### src/rtl/mem_access_sequencer.sv
// Shares one single-port external memory between instruction fetch and load/store,
// sequencing each instruction as fetch, optional data access, then a one-cycle commit.
module mem_access_sequencer #(
  parameter int unsigned TIMEOUT   = 16,
  parameter logic [31:0] NOP_INSTR = 32'h0000_0013
) (
  input  logic        clk,
  input  logic        rst,
  input  logic [31:0] instruction_address,
  output logic [31:0] instruction,
  input  logic        mem_read,
  input  logic        mem_write,
  input  logic [31:0] mem_address,
  input  logic [31:0] mem_data_to_mem,
  output logic [31:0] mem_data_from_mem,
  output logic        core_en,
  output logic        ext_req,
  output logic        ext_we,
  output logic [31:0] ext_addr,
  output logic [31:0] ext_wdata,
  input  logic [31:0] ext_rdata,
  input  logic        ext_ack,
  output logic        bus_error,
  output logic        rw_conflict
);

  typedef enum logic [2:0] {
    S_IDLE,
    S_FETCH,
    S_EXEC,
    S_DATA,
    S_COMMIT
  } state_t;

  state_t      r_state;
  state_t      w_next;
  logic [31:0] r_instr;
  logic [31:0] r_mdata;
  logic [7:0]  r_wait_cnt;
  logic        r_bus_error;
  logic        r_rw_conflict;
  logic        w_timeout;
  logic        w_mem_op;

  assign w_timeout = (r_wait_cnt == 8'(TIMEOUT - 1));
  assign w_mem_op  = mem_read | mem_write;

  assign instruction       = r_instr;
  assign mem_data_from_mem = r_mdata;
  assign bus_error         = r_bus_error;
  assign rw_conflict       = r_rw_conflict;

  always_ff @(posedge clk or posedge rst) begin
    if (rst) r_state <= S_IDLE;
    else     r_state <= w_next;
  end

  // Bus outputs decode from the state register alone, so they fall with rst at once.
  always_comb begin
    w_next    = r_state;
    ext_req   = 1'b0;
    ext_we    = 1'b0;
    ext_addr  = '0;
    ext_wdata = '0;
    core_en   = 1'b0;
    case (r_state)
      S_IDLE: begin
        w_next = S_FETCH;
      end
      S_FETCH: begin
        ext_req  = 1'b1;
        ext_addr = instruction_address;
        if (ext_ack || w_timeout) w_next = S_EXEC;
      end
      S_EXEC: begin
        if (w_mem_op) begin
          w_next = S_DATA;
        end else begin
          core_en = 1'b1;
          w_next  = S_FETCH;
        end
      end
      S_DATA: begin
        ext_req   = 1'b1;
        ext_we    = mem_write;
        ext_addr  = mem_address;
        ext_wdata = mem_data_to_mem;
        if (ext_ack || w_timeout) w_next = S_COMMIT;
      end
      S_COMMIT: begin
        core_en = 1'b1;
        w_next  = S_FETCH;
      end
      default: begin
        w_next = S_IDLE;
      end
    endcase
  end

  always_ff @(posedge clk or posedge rst) begin
    if (rst) begin
      r_instr       <= NOP_INSTR;
      r_mdata       <= '0;
      r_wait_cnt    <= '0;
      r_bus_error   <= 1'b0;
      r_rw_conflict <= 1'b0;
    end else begin
      case (r_state)
        S_FETCH: begin
          if (ext_ack) begin
            r_instr    <= ext_rdata;
            r_wait_cnt <= '0;
          end else if (w_timeout) begin
            r_instr     <= NOP_INSTR;
            r_bus_error <= 1'b1;
            r_wait_cnt  <= '0;
          end else begin
            r_wait_cnt <= r_wait_cnt + 8'd1;
          end
        end
        S_DATA: begin
          if (mem_read && mem_write) r_rw_conflict <= 1'b1;
          // Only a true load (write strobe low) touches the load-data register.
          if (ext_ack) begin
            if (!mem_write) r_mdata <= ext_rdata;
            r_wait_cnt <= '0;
          end else if (w_timeout) begin
            if (!mem_write) r_mdata <= '0;
            r_bus_error <= 1'b1;
            r_wait_cnt  <= '0;
          end else begin
            r_wait_cnt <= r_wait_cnt + 8'd1;
          end
        end
        default: begin
          r_wait_cnt <= r_wait_cnt;
        end
      endcase
    end
  end

endmodule

### config.mk
export PLATFORM = asap7
export DESIGN_NAME = mem_access_sequencer
export DESIGN_NICKNAME = d
export VERILOG_FILES = /design/src/rtl/mem_access_sequencer.sv
export SDC_FILE = /design/constraint.sdc
export NUM_CORES = 1
export LEC_CHECK = 0
export BUFFER_PORTS_ARGS = -buffer_cell BUFx2_ASAP7_75t_R
export CAP_MARGIN = 5
export CORE_ASPECT_RATIO = 1.25
export CORE_MARGIN = 1.2
export CORE_UTILIZATION = 47
export CORNER = BC
export DETAILED_ROUTE_END_ITERATION = 10
export PLACE_DENSITY_LB_ADDON = 0.25
export SLEW_MARGIN = 20
export SYNTH_ARGS = -nofsm -noshare
export SYNTH_HDL_FRONTEND = slang
export SYNTH_SLANG_ARGS = --single-unit
### constraint.sdc
# times in ps, capacitances in fF
create_clock -name clk -period 266 [get_ports clk]
set_input_delay 26.6 -clock clk [delete_from_list [all_inputs] [get_ports clk]]
set_output_delay 26.6 -clock clk [all_outputs]
set_load 0.5 [all_outputs]
# --- Word-level counts from Yosys, hierarchy flattened ---
# Cells that the tools add are included.
op_classes:
  add_sub_neg: 1
  shift: 0
  eq_ne: 9
  order_cmp: 0
  n_bitwise: 2
  muxes: 18
  multipliers: 0
  reduce_logical: 11
  n_div: 0
op_table:
  columns: ["op", "n"]
  rows:
  - ["32-bit two-way mux", 7]
  - ["32-bit one-hot mux with 2 select lines", 1]
  - ["8-bit two-way mux", 2]
  - ["3-bit one-hot mux with 4 select lines", 1]
  - ["8-bit by 1-bit adder with 8-bit output (second input constant)", 1]
  - ["8-bit by 4-bit == test with 1-bit output (second input constant)", 1]
  - ["2-bit inequality test (second input constant)", 4]
  - ["3-bit by 2-bit == test with 1-bit output (second input constant)", 2]
  - ["3-bit two-way mux", 2]
  - ["2-bit AND reduction", 3]
  - ["4-bit AND reduction", 1]
  - ["2-bit OR reduction", 2]
  - ["3-bit by 1-bit == test with 1-bit output (second input constant)", 1]
  - ["3-bit == test (second input constant)", 1]
  - ["3-bit logical NOT", 1]
  - ["1-bit two-way mux", 3]
  - ["3-bit AND reduction", 1]
  - ["2-bit two-way mux", 1]
  - ["1-bit one-hot mux with 2 select lines", 1]
  - ["2-bit nonzero test", 1]
  - ["1-bit logical AND", 1]
  - ["1-bit logical OR", 1]
  - ["1-bit inverter", 1]
  - ["1-bit bitwise OR", 1]
word_totals:
  output_inout_bits: 133
  n_memories: 0
  mem_bits_ro: 0
  latch_bits: 0
  elab_cells: 47
  register_bits: 77
  ram_bits: 0

# --- Logic depth before layout (Yosys ltp) ---
depth:
  ltp_word: 4
  ltp_mapped: 6

# --- Worst setup path before layout ---
# No wires, ideal clock.
synth_path:
  path_type: "register to register"
  start: "register r_wait_cnt[0]"
  end: "register r_wait_cnt[7]"
  arrival_time_ps: 158.1
  path_buffers: 0
  path_stages_with_launch: 5
  path_slack_ps: 93.3
  required_time_ps: 251.4
  path_cell_list: "DFFASRHQNx1 > OR3x1 > OR5x1 > XOR2x2 > AND2x2"
synth_between:
  elab_chain_cells: 3
synth_lines:
  columns: ["item", "line_no", "rtl"]
  rows:
  - ["start: declaration", "39", "logic [7:0] r_wait_cnt;"]
  - ["start signal: assignment", "118", "r_wait_cnt <= r_wait_cnt + 8'd1;"]
  - ["start signal: assignment", "132", "r_wait_cnt <= r_wait_cnt + 8'd1;"]
  - ["start signal: assignment", "136", "r_wait_cnt <= r_wait_cnt;"]
  - ["8-bit by 1-bit adder with 8-bit output or 8-bit by 4-bit == test with 1-bit output (tied branches)", "118, 132, 45", null]
  - ["8-bit two-way mux *", "113, 127", null]
  - ["8-bit two-way mux *", "110", "if (ext_ack) begin"]
# Every way passes the cells marked *; elsewhere a longest branch is shown, timed or not.
# A chain may end at the register's enable or synchronous reset.

# --- Final worst setup path ---
layout_path:
  start: "register r_state[0]"
  end: "output port ext_addr[7]"
layout_between:
  elab_chain_cells: 2
layout_lines:
  columns: ["item", "line_no", "rtl"]
  rows:
  - ["start: declaration", "35", "state_t r_state;"]
  - ["start signal: assignment", "55", "else r_state <= w_next;"]
  - ["3-bit by 2-bit == test with 1-bit output or 3-bit by 1-bit == test with 1-bit output (tied branches)", "66", "case (r_state)"]
  - ["32-bit one-hot mux with 2 select lines *", "66", null]
  - ["end: declaration", "19", "output logic [31:0] ext_addr,"]
# Marks and branches as above.

==> reports/results.ini <==
[worst_setup_path]
critPathSlowestCell=DFFASRHQNx1
crit_path_frequent_cell=AND2x2
worstPathRequired_ps=239
cpPeakStageDelay_ps=70
critical-path-top-delay-family=simple AND/OR/NAND/NOR gates
worstPathArrival_ps=230
crit_path_start_kind=flop
path_cells=INVx5, AND2x2, AND2x2, BUFx2
crit_type=reg -> out
worstPathMaxFanout=38
crit_buf_inv=2
worstSetupEndpointType=output pin

[timing]
final_hold_viol_count=0
setup_viol_count_final=0
fmax_ghz=3.90
min_period_ps=257
finalCritPeriodShare=0.965
setup_tns_ps=0
maxSlewHeadroom=0.703
tightest_slew_ps=95.2
rsz0062_at_grt=no
final_max_slew_viol_count=0
fin_skew_ps=4.16

[placement]
io_buffers=265
gp_congestion=0.588
postPlaceCellArea_um2=87.5
hpwl_um=1470

[logic_synthesis]
synthTopCellsByArea=DFFASRHQNx1 (45%), AND2x2 (14%), AO221x1 (6.3%)
yosysTopAreaCellShare=0.454
synth.distinct_cells=33
synth_area_leader_cell=DFFASRHQNx1
yosysSeqAreaShare=0.454
synth.avg_cell_area_um2=0.136
synth_common_cells=AND2x2 (106), INVx1 (78), DFFASRHQNx1 (77), AO21x1 (38), AO32x1 (33)
ys_ff_latch=77
yosysMostFrequentCell=AND2x2
ys_async_sr_fraction=1.00
mappedNetlistArea_um2=64.4
synth_warnings=1
synthFlopType=DFFASRHQNx1
postSynthCellCount=473

[clocking]
root_buffer=BUFx4
clockBufferDepth=2
h-tree-depth=3
cts_sinks=77
clkLatencyLatePin_ps=48
numCtsBuffers=9
clk_pin_slew_ps=19
tritoncts=built

[routing]
drt_iter0_drc=202
dr.pass1.iters=4
routed_wl_um=1880
vias=6048
wire_per_inst_um=2.02
drc_errors=0
drtAntennaViolNets=0
detail_route.vias_per_cell=6.50

[grt]
m3_usage=0.218
top_usage_layer=M3
grt.m4_usage=0.0543
grt_pass1_wl_um=2890
grt_overflow=0
grt_usage=0.111
grt_max_degree=39
gr-usage-m2=0.210
first_global_vias=5895

[cells_and_area]
design_area_um2=91.4
area_growth_pct=42.1
finalNetCount=966
drive_above_1_share=0.536
n_fill_cell=704
regArea_um2=29.2
multi_input_area_um2=28.3
antennaDiodeCount=0

[power]
cellPowerDensity_nw_per_um2=26400
cellInternalPower_w=0.00156
vdd_ir_drop_max_mv=10.6
p_seq_frac=0.340
combPwrFrac=0.548
p_sw_frac=0.355
pwr-share-clk=0.112
power_leakage_nw=45.1
p_sw_w=0.000857

[job]
maxCapViolCount=0

[run_status]
outcome=complete, no violations

[floorplan]
ioPinCount=266
die_x_um=12.9
start_util=0.487
die_area_um2=199
rows=47
core_um2=132
dieHeight_um=15.5

[worst_hold_path]
min_path_type=in -> reg

[metrics by stage]
step	power [W]	utilization	std cells	worst slack, ps	hold slack [ps]
after floorplan	0.00170	-	549	34.7	29.5
after global placement	0.00212	0.661	882	68.4	44.2
after detailed placement	0.00215	0.661	882	66.3	44.6
after CTS	0.00242	0.691	931	12.7	4.09
after global routing	0.00250	0.691	931	0.149	2.86
final	0.00241	0.691	931	9.37	4.45
[cells by family (layout without fill, tap and decap cells)]
family | count (synthesis) | after routing | share of synthesized area
flip-flops | 77 | 77 | 0.454
other | 1 | 77 | 0.000680
AND/OR/NAND/NOR | 164 | 164 | 0.229
AO/OA/AOI/OAI | 113 | 113 | 0.205
XOR/XNOR | 2 | 2 | 0.00498
buffers and inverters | 116 | 404 | 0.106
[worst paths after layout]
check                           cells past startpoint                    end  slack, ps                  start
worst max-delay path                                4            ext_addr[7]          9             r_state[0]
worst min-delay path                                3            rw_conflict          4               mem_read
worst max register to register                      4        instruction[19]         60             r_state[2]
worst min register to register                      2  mem_data_from_mem[30]         46  mem_data_from_mem[30]
max in group asynchronous                           4         instruction[4]        181                    rst
min in group asynchronous                           3        instruction[13]          7                    rst
[placed cells by master (no fill, tap or decap)]
cell type / n
BUFx2: 299
AND2x2: 106
INVx1: 77
DFFASRHQNx1: 77
TIEHIx1: 77
AO21x1: 38
AO32x1: 33
NOR2x1: 32
AO221x1: 28
BUFx4: 9
BUFx3: 9
AND3x1: 6
OA21x2: 5
INVx3: 4
OR3x1: 4
INVx5: 3
NAND2x1: 3
AOI221x1: 3
OR4x1: 3
OA211x2: 3
NOR3x1: 2
AND4x1: 2
XOR2x2: 2
AND4x2: 1
AO31x2: 1
NAND2x2: 1
OR3x2: 1
NOR2x2: 1
OR5x1: 1
OAI22x1: 1
OAI21x1: 1
OR2x2: 1
INVx2: 1
BUFx8: 1
BUFx6f: 1
[worst register-to-register path, delay by kind of cell, from the launching register on]
family                 cells  stage delay [ps]
AO/OA/AOI/OAI              1               35
AND/OR/NAND/NOR            2               75
buffers and inverters      1               16
flip-flops                 1               65
[sequential cells by signal, summed over array words and instances, names as in the netlist]
register,flops
bus_error,1
instruction,32
mem_data_from_mem,32
r_state,3
r_wait_cnt,8
rw_conflict,1
[cell type report]
| cell class | instances | area share |
|---|---|---|
| Clock inverter | 5 | 0.00462 |
| Sequential cell | 77 | 0.319 |
| Clock buffer | 10 | 0.0120 |
| Timing Repair Buffer | 309 | 0.249 |
| Tie cell | 77 | 0.0368 |
| Multi-Input combinational cell | 279 | 0.309 |
| Tap cell | 94 | 0.0300 |
| Inverter | 80 | 0.0394 |
[repair_timing]
action,4_1_cts,5_1_grt
gates resized for setup,0,0
hold buffers,34,0
setup buffers,0,0
endpoints found under the hold margin,90,0
[layer usage]
layer / share of wire / vias up / wire length (um)
M2: 0.28 / 3028 / 528
M4: 0.15 / 186 / 276
M3: 0.47 / 613 / 889
M1: - / 2221 / -
M5: 0.098 / 0 / 184
M6: 0 / 0 / 0
M7: 0 / - / 0
[power groups by stage]
stage	registers [W]	clock network, W	logic [W]
4_1_cts	0.000821	0.000271	0.00133
2_1_floorplan	0.000813	0	0.000888
3_5_place_dp	0.000832	0	0.00131
5_1_grt	0.000831	0.000283	0.00139
3_3_place_gp	0.000830	0	0.00129
6_report	0.000821	0.000270	0.00132
Power figures use the tool's default switching activity.
